==> config.mk <==
export PLATFORM = ihp-sg13g2
export DESIGN_NAME = vga_bounce_pic
export DESIGN_NICKNAME = d
export VERILOG_FILES = /design/src/rtl/vga_pkg.sv /design/src/rtl/box_axis_mover.sv /design/src/rtl/vga_bounce_pic.sv
export SDC_FILE = /design/constraint.sdc
export NUM_CORES = 1
export LEC_CHECK = 0
export ABC_AREA = 1
export BUFFER_PORTS_ARGS = -buffer_cell sg13g2_buf_4
export CAP_MARGIN = 20
export CELL_PAD_IN_SITES_DETAIL_PLACEMENT = 1
export CELL_PAD_IN_SITES_GLOBAL_PLACEMENT = 1
export CORE_MARGIN = 20
export CORE_UTILIZATION = 40
export DETAILED_ROUTE_END_ITERATION = 7
export GPL_ROUTABILITY_DRIVEN = 0
export PLACE_DENSITY_LB_ADDON = 0.1
export SYNTH_ARGS = -nofsm -noshare
export SYNTH_HDL_FRONTEND = slang
export SYNTH_SLANG_ARGS = --single-unit
==> constraint.sdc <==
create_clock -name clk -period 2.13 [get_ports clk]
set_input_delay 0.3195 -clock clk [delete_from_list [all_inputs] [get_ports clk]]
set_output_delay 0.3195 -clock clk [all_outputs]
set_load 0.02 [all_outputs]
==> src/rtl/vga_pkg.sv <==
// rtl/vga_pkg.sv - 640x480@60 scan constants, RGB565 palette and bar lookup
package vga_pkg;

  localparam int H_ACT_START = 143;
  localparam int V_ACT_START = 35;
  localparam int H_ACT       = 640;
  localparam int V_ACT       = 480;
  localparam int H_LAST      = 799;
  localparam int V_LAST      = 524;
  localparam int BOX_SIZE    = 32;
  localparam int STEP        = 2;

  function automatic logic [15:0] palette(input logic [2:0] idx);
    case (idx)
      3'd0:    return 16'hF800;
      3'd1:    return 16'hFC00;
      3'd2:    return 16'hFFE0;
      3'd3:    return 16'h07E0;
      3'd4:    return 16'h07FF;
      3'd5:    return 16'h001F;
      3'd6:    return 16'hF81F;
      default: return 16'hFFFF;
    endcase
  endfunction

  // col/80 for col in 0..639, built from comparators rather than a divider
  function automatic logic [2:0] bar_idx(input logic [9:0] col);
    if (col < 10'd80)       return 3'd0;
    else if (col < 10'd160) return 3'd1;
    else if (col < 10'd240) return 3'd2;
    else if (col < 10'd320) return 3'd3;
    else if (col < 10'd400) return 3'd4;
    else if (col < 10'd480) return 3'd5;
    else if (col < 10'd560) return 3'd6;
    else                    return 3'd7;
  endfunction

endpackage

==> src/rtl/box_axis_mover.sv <==
// rtl/box_axis_mover.sv - one axis of the bouncing square: position, direction, wall hit
module box_axis_mover #(
  parameter int MAX  = 608,
  parameter int STEP = 2
) (
  input  logic       clk,
  input  logic       rst_n,
  input  logic       tick_en,
  output logic [9:0] pos,
  output logic       hit
);

  localparam logic [10:0] MAX11  = 11'(MAX);
  localparam logic [10:0] STEP11 = 11'(STEP);

  logic [9:0]  pos_q, pos_d;
  logic        dir_neg_q, dir_neg_d;
  logic [10:0] pos_inc;

  // 11-bit sum so the wall compare never sees a wrapped value
  assign pos_inc = {1'b0, pos_q} + STEP11;

  always_comb begin
    pos_d     = pos_q;
    dir_neg_d = dir_neg_q;
    hit       = 1'b0;
    if (tick_en) begin
      if (!dir_neg_q) begin
        if (pos_inc >= MAX11) begin
          pos_d     = MAX11[9:0];
          dir_neg_d = 1'b1;
          hit       = 1'b1;
        end else begin
          pos_d = pos_inc[9:0];
        end
      end else begin
        if ({1'b0, pos_q} <= STEP11) begin
          pos_d     = 10'd0;
          dir_neg_d = 1'b0;
          hit       = 1'b1;
        end else begin
          pos_d = pos_q - STEP11[9:0];
        end
      end
    end
  end

  always_ff @(posedge clk or negedge rst_n) begin
    if (!rst_n) begin
      pos_q     <= 10'd0;
      dir_neg_q <= 1'b0;
    end else begin
      pos_q     <= pos_d;
      dir_neg_q <= dir_neg_d;
    end
  end

  assign pos = pos_q;

endmodule

==> src/rtl/vga_bounce_pic.sv <==
// rtl/vga_bounce_pic.sv - colour bars with a bouncing square, registered RGB565 out
module vga_bounce_pic
  import vga_pkg::*;
(
  input  logic        clk,
  input  logic        rst_n,
  input  logic [9:0]  pix_x,
  input  logic [9:0]  pix_y,
  input  logic        move_en,
  output logic [15:0] pix_data,
  output logic [7:0]  bounce_cnt
);

  localparam logic [9:0]  H0     = 10'(H_ACT_START);
  localparam logic [9:0]  V0     = 10'(V_ACT_START);
  localparam logic [9:0]  H_END  = 10'(H_ACT_START + H_ACT);
  localparam logic [9:0]  V_END  = 10'(V_ACT_START + V_ACT);
  localparam logic [10:0] BOX11  = 11'(BOX_SIZE);

  logic [9:0]  col, row, box_x, box_y;
  logic        active, in_box, frame_tick, tick_en, hit_x, hit_y;
  logic [2:0]  box_idx_q, box_idx_d;
  logic [7:0]  bounce_q, bounce_d;
  logic [15:0] pix_q, pix_d;

  assign frame_tick = (pix_x == 10'(H_LAST)) && (pix_y == 10'(V_LAST));
  assign tick_en    = frame_tick && move_en;

  box_axis_mover #(.MAX(H_ACT - BOX_SIZE), .STEP(STEP)) u_mover_x (
    .clk     (clk),
    .rst_n   (rst_n),
    .tick_en (tick_en),
    .pos     (box_x),
    .hit     (hit_x)
  );

  box_axis_mover #(.MAX(V_ACT - BOX_SIZE), .STEP(STEP)) u_mover_y (
    .clk     (clk),
    .rst_n   (rst_n),
    .tick_en (tick_en),
    .pos     (box_y),
    .hit     (hit_y)
  );

  // col/row wrap for blanking coordinates; active gates them off
  assign col    = pix_x - H0;
  assign row    = pix_y - V0;
  assign active = (pix_x >= H0) && (pix_x < H_END) && (pix_y >= V0) && (pix_y < V_END);
  assign in_box = (col >= box_x) && ({1'b0, col} < ({1'b0, box_x} + BOX11)) &&
                  (row >= box_y) && ({1'b0, row} < ({1'b0, box_y} + BOX11));

  always_comb begin
    box_idx_d = box_idx_q;
    bounce_d  = bounce_q;
    // a corner hit is a single event
    if (tick_en && (hit_x || hit_y)) begin
      box_idx_d = box_idx_q + 3'd1;
      bounce_d  = bounce_q + 8'd1;
    end
    pix_d = 16'h0000;
    if (active) begin
      pix_d = in_box ? palette(box_idx_q) : palette(bar_idx(col));
    end
  end

  always_ff @(posedge clk or negedge rst_n) begin
    if (!rst_n) begin
      box_idx_q <= 3'd7;
      bounce_q  <= 8'd0;
      pix_q     <= 16'h0000;
    end else begin
      box_idx_q <= box_idx_d;
      bounce_q  <= bounce_d;
      pix_q     <= pix_d;
    end
  end

  assign pix_data   = pix_q;
  assign bounce_cnt = bounce_q;

endmodule

* Yosys cells after proc, flatten, opt, wreduce, memory -nomap -nowiden
Cells that the tools add are included.
** Operators by class
- Mux-type cells :: 30
- Add/subtract/negate cells :: 10
- Reduce and logical (&&, ||, !) cells :: 12
- Equality and inequality tests :: 14
- $lt $le $gt $ge :: 19
** Operator list (number)
- 16-bit one-hot mux with 7 select lines :: 2
- 10-bit two-way mux :: 6
- 16-bit two-way mux :: 2
- 10-bit < comparator, second input constant :: 3
- 10-bit by 9-bit < comparator with 1-bit output, second input constant :: 3
- 10-bit by 2-bit adder with 11-bit output, second input constant :: 2
- 10-bit by 6-bit adder with 11-bit output, second input constant :: 2
- 10-bit by 11-bit < comparator with 1-bit output :: 2
- 10-bit == test, second input constant :: 2
- 10-bit greater-or-equal comparator :: 2
- 10-bit by 2-bit <= comparator with 1-bit output, second input constant :: 2
- 10-bit by 8-bit < comparator with 1-bit output, second input constant :: 2
- 10-bit by 2-bit subtractor with 10-bit output, second input constant :: 2
- 3-bit == test, second input constant :: 6
- 3-bit two-way mux :: 5
- 1-bit two-way mux :: 13
- 3-bit by 2-bit == test with 1-bit output, second input constant :: 4
- 11-bit by 10-bit greater-or-equal comparator with 1-bit output, second input constant :: 1
- 11-bit by 9-bit greater-or-equal comparator with 1-bit output, second input constant :: 1
- 10-bit by 6-bit greater-or-equal comparator with 1-bit output, second input constant :: 1
- 10-bit by 8-bit greater-or-equal comparator with 1-bit output, second input constant :: 1
- 10-bit by 7-bit < comparator with 1-bit output, second input constant :: 1
- 10-bit by 6-bit subtractor with 10-bit output, second input constant :: 1
- 10-bit by 8-bit subtractor with 10-bit output, second input constant :: 1
- 7 further kinds :: 18
** Storage, ports and cells
- Bits in registers :: 49
- Input bits :: 23
- Word-level logic and storage cells :: 92
- Output and inout port bits :: 24

* Logic depth before layout (Yosys ltp)
- Word-level depth :: 14
- Gate-level depth with buffers :: 22
- Mapped depth without buffers :: 22

* Cells and area by module
A second synthesis with hierarchy kept.
** Second synthesis, totals
- Cell total of the unflattened synthesis :: 561
- Area total of the unflattened synthesis :: 6219.3 um^2
** By module, submodules not included
- vga_bounce_pic :: area each 3525.2 um^2, cells each 342, sequential area each 734.8 um^2, instances 1
- box_axis_mover at u_mover_x :: area each 1367.9 um^2, cells each 111, sequential area each 489.9 um^2, instances 1
- box_axis_mover at u_mover_y :: area each 1326.2 um^2, cells each 108, sequential area each 489.9 um^2, instances 1

* Least setup slack after synthesis
OpenSTA, ideal clock, no wires.
- Path kind :: input -> register
- Start point :: input pix_x[0]
- End point :: register pix_q[10] (netlist: pix_data[10])
- Library setup time :: 0.120 ns
- Buffers on the path :: 1
- Arrival time :: 1.457 ns
- Cell stages on the path :: 19
- Required time :: 2.010 ns
- Path slack :: 0.553 ns
- Cells stage by stage :: nand2_2 -> nor2b_2 -> nand2_2 -> nand3_1 -> buf_2 -> nand2_2 -> nand2_1 -> nand2_1 -> nand2_2 -> inv_2 -> a21o_1 -> a21oi_1 -> nand2_1 -> nor2_2 -> inv_2 -> nand2_1 -> nand2_1 -> nand2_1 -> nand2_1
** Between the ends
- Longest elaborated chain between the ends :: 14
- Elaborated cells on any way between the ends :: 36
- Classes of those cells :: add/sub (1); order compare (11); eq/ne (6); mux (11); reduce/logical (7)
** RTL lines
- start, declared :: line vga_bounce_pic.sv:7 : input logic [9:0] pix_x,
- 10-bit by 8-bit subtractor with 10-bit output :: line vga_bounce_pic.sv:46 : assign col = pix_x - H0;
- 10-bit < comparator :: line vga_pkg.sv:34 : else if (col < 10'd560) return 3'd6;
- 1-bit two-way mux :: line vga_pkg.sv:34
- 2-bit two-way mux :: line vga_pkg.sv:33 : else if (col < 10'd480) return 3'd5;
- 2-bit two-way mux :: line vga_pkg.sv:32 : else if (col < 10'd400) return 3'd4;
- 3-bit two-way mux :: line vga_pkg.sv:31 : else if (col < 10'd320) return 3'd3;
- 3-bit two-way mux :: line vga_pkg.sv:30 : else if (col < 10'd240) return 3'd2;
- 3-bit two-way mux :: line vga_pkg.sv:29 : else if (col < 10'd160) return 3'd1;
- 3-bit two-way mux :: line vga_pkg.sv:28 : if (col < 10'd80) return 3'd0;
- 3-bit two-way mux :: line vga_bounce_pic.sv:61 : if (active) begin
- 3-bit == test, or another cell as far along :: line vga_pkg.sv:14 : case (idx)
- 16-bit one-hot mux with 7 select lines :: line vga_pkg.sv:14
- 16-bit two-way mux :: line vga_bounce_pic.sv:62 : pix_d = in_box ? palette(box_idx_q) : palette(bar_idx(col));
- 16-bit two-way mux (*) :: line vga_bounce_pic.sv:61
- via pix_d[10] :: line vga_bounce_pic.sv:24 : logic [15:0] pix_q, pix_d;
- end signal, assigned :: line vga_bounce_pic.sv:74 : pix_q <= pix_d;
- end, declared :: line vga_bounce_pic.sv:24
The timed path passes the listed nets; every way through them passes the cells marked *. The select of a mux whose other input is x is not followed.
A chain may end at the register's enable or synchronous reset.

* Final worst setup path
- Start point :: register u_mover_x.pos_q[3] (netlist: u_mover_x.pos[3])
- End point :: register bounce_q[4] (netlist: bounce_cnt[4])
** Between the ends
- Longest elaborated chain between the ends :: 7
- Elaborated cells on any way between the ends :: 9
- Classes of those cells :: add/sub (1); order compare (2); mux (4); reduce/logical (2)
** RTL lines
- start, declared :: line box_axis_mover.sv:16 : logic [9:0] pos_q, pos_d;
- start signal, assigned :: line box_axis_mover.sv:53 : pos_q <= pos_d;
- 10-bit by 2-bit adder with 11-bit output :: line box_axis_mover.sv:21 : assign pos_inc = {1'b0, pos_q} + STEP11;
- 11-bit by 10-bit greater-or-equal comparator with 1-bit output :: line box_axis_mover.sv:29 : if (pos_inc >= MAX11) begin
- 1-bit two-way mux :: line box_axis_mover.sv:29
- 1-bit two-way mux (*) :: line box_axis_mover.sv:28 : if (!dir_neg_q) begin
- 1-bit two-way mux (*) :: line box_axis_mover.sv:27 : if (tick_en) begin
- 1-bit logical OR (*) :: line vga_bounce_pic.sv:56 : if (tick_en && (hit_x || hit_y)) begin
- 1-bit logical AND (*) :: line vga_bounce_pic.sv:56
- end signal, assigned :: line vga_bounce_pic.sv:73 : bounce_q <= bounce_d;
- end, declared :: line vga_bounce_pic.sv:23 : logic [7:0] bounce_q, bounce_d;
Mark *: on every way between the ends. The rest lies on a longest branch, timed or not.

==> impl_metrics.ini <==
[cells_and_area]
final_util_pct = 46.5
layout_common_cells = 94 x nand2_1, 74 x inv_1, 55 x buf_4, 43 x nor2_1, 38 x a21oi_1
stdcell_area_um2 = 6510
final_common_cell = nand2_1
fillCellCount = 1088
syn_to_final_growth_pct = 12.9
drive_gt1_share_pct = 15.9
multiInputGateArea_um2 = 3400
antennaDiodeCount = 0
seqCellArea_um2 = 1710
fin_nets = 574
final_cells = 554

[global_routing]
antenna_found_initial = 0
grt_usage_pct = 7.26
overflow = 0
grt_pass1_vias = 3480
grt_first_pass_wirelength_um = 21900
grt_max_degree = 9

[drt]
route.detailed.drc = 0
wl_um = 13300
drtAntennaViolNets = 0
wl_per_cell_um = 24.1
drt_iter0_drc = 158
dr_total_vias = 3247
routed_via_density = 5.86
drtPass1Iterations = 4

[sta]
relSlewSlack_pct = 89.6
max_slew.worst_pin.slew_ns = 0.260
setup_viol = 0
slew_viol_final = 0
skew_ns = 0.00709
setup_ws_ns = 0.254
period_minus_slack_ns = 1.88
hold_ws_ns = 0.305
hold_viol_final = 0
fin_crit_sh_pct = 88.1
fmax_mhz = 533
drv_fanout = 0
rsz0062_at_grt = false
setup-tns-final_ns = 0

[pwr]
swShare_pct = 20.8
total_power_mw = 1.37
vdd_ir_drop_max_uv = 4520
power.share.sequential_pct = 61.7
p_per_area_nw_per_um2 = 210
switching_power_mw = 0.285
p_leak_nw = 441
p_clk_share_pct = 24.6
p_int_mw = 1.08
p_comb_share_pct = 13.7

[clock_tree]
cts_setup_buffers = 0
cts.clk_slew.worst_paths_ns = 0.05
clkSinkCount = 35
cts.htree.levels = 3
ctsHoldBuffers = 0
cts_buffers = 9
cts_tree = done
insertion_delay_ns = 0.23
cts.repair.resized = 0
clockBufferDepth = 2
cts_root_buffer = buf_4

[floorplanning]
initial_core_util_pct = 41.1
io_pins = 47
fp-row-count = 31
tap_cells = 0
die_w_um = 160
die_area_um2 = 25600
fp.dieH_um = 160
core_area_um2 = 14000

[synthesis]
yosys_warnings = 1
synthSimpleGateAreaFrac_pct = 35.0
netlist_area_um2 = 5760
synthMuxAreaShare_pct = 0.630
netlist_instances = 496
synth_cell_types = 30
synth-xor-area-share_pct = 8.06
yosysTopAreaCell = dfrbpq_1
synth_comb_area_leader = simple AND/OR/NAND/NOR gates
synth_top_area_share_pct = 29.8
synth_area_per_cell_um2 = 11.6
yosysSeqAreaShare_pct = 29.8
ys_ff_latch = 35
synth-compound-area-share_pct = 15.4
syn-num-nets = 519
ys_top_cells_by_area = dfrbpq_1 30%, nand2_1 12%, xnor2_1 7.3%, inv_1 6.5%, a21oi_1 6.0%

[place]
numPortBuffers = 46
placed_cell_area_um2 = 6350
pre_cts_slack_ns = 0.0537
dp_cells = 540
place_hpwl_um = 11100

[run]
drv_cap = 0

[worst_setup_path]
critical_path_arrival_ns = 1.98
crit_required_ns = 2.24
cpPeakStageDelay_ns = 0.26
path_cells = nand3_1, nor2_2, nand2_2, xnor2_1, o21ai_1, o21ai_1, and2_1, nor2_2, inv_1, a21oi_2, nand3_1, nor2_2, nand2_2, xnor2_1
worst-path-max-fanout = 7
crit_top_cell = nor2_2
cp_slowest_cell = dfrbpq_1
start_kind = flip-flop
crit_type = reg -> reg
endpoint_kind = flip-flop
r2r_setup_slack_ns = 0.25

[run_status]
outcome = finished, final reports clean

[hold_path]
hold_path_class = reg -> reg
## routing by layer
metal   GRT usage (%)  wire length (um)  share of wire [%]  vias to the layer above
Metal3           11.2              5790                 43                       40
Metal2           18.6              7350                 55                     1467
Metal1              -                 -                  -                     1740
Metal4          0.106               199                1.5                        0
Metal5              0                 0                  0                        -
## power by group through the flow
stage,Sequential [mW],Combinational (mW),Clock [mW]
after floorplan,0.857,0.0982,0
after global placement,0.854,0.186,0
after detailed placement,0.855,0.189,0
after CTS,0.845,0.190,0.345
after global routing,0.845,0.209,0.369
final,0.845,0.187,0.336
## final timing paths
path                               endpoint        startpoint  cells after the start
max                           bounce_cnt[4]  u_mover_x.pos[3]                     14
min                           bounce_cnt[4]     bounce_cnt[4]                      1
max reg2reg                   bounce_cnt[4]  u_mover_x.pos[3]                     14
min reg2reg                   bounce_cnt[4]     bounce_cnt[4]                      1
max in group asynchronous       pix_data[4]             rst_n                      3
min in group asynchronous  u_mover_y.pos[3]             rst_n                      1
## state kept, by name (all words and copies together), names as in the netlist
signal,cells
bounce_cnt,8
u_mover_x.dir_neg_q,1
u_mover_x.pos,9
u_mover_y.pos,9
box_idx_q,3
pix_data,4
u_mover_y.dir_neg_q,1
## critical path: cells and delay by family, from the launching register on
family,cells,cell delay (ns)
DFF,1,0.26
and+or+nand+nor,8,0.94
AOI/OAI and AO/OA,3,0.27
buffers and inverters,1,0.06
xor gates and xnor gates,2,0.21
## synthesized netlist by cell type
cell       n
nand2_1   94
inv_1     69
nor2_1    43
a21oi_1   38
dfrbpq_1  35
nand3_1   35
xnor2_1   29
o21ai_1   23
a22oi_1   16
buf_1     16
nand2_2   15
nand2b_1  14
nor3_1    13
nor2_2     9
a21o_1     7
inv_2      6
nand3b_1   4
nand4_1    4
nor4_1     4
a221oi_1   3
buf_8      3
nor2b_1    3
xor2_1     3
a21oi_2    2
buf_4      2
mux2_1     2
and2_1     1
buf_2      1
nor2b_2    1
or2_1      1
## kinds of logic after synthesis
family / count (synthesis)
AO/OA/AOI/OAI: 89
multiplexers: 2
buffers and inverters: 97
flip-flops: 35
XOR/XNOR: 32
AND/OR/NAND/NOR: 241
## area by class of cell
cell class                 count  area share, %
multi-input combinational    364           52.3
clock inverter                 5          0.418
inverter                      75           6.44
sequential                    35           26.3
clock buffer                   9           2.01
timing repair buffer          66           12.5
(Power assumes the default switching activity.)
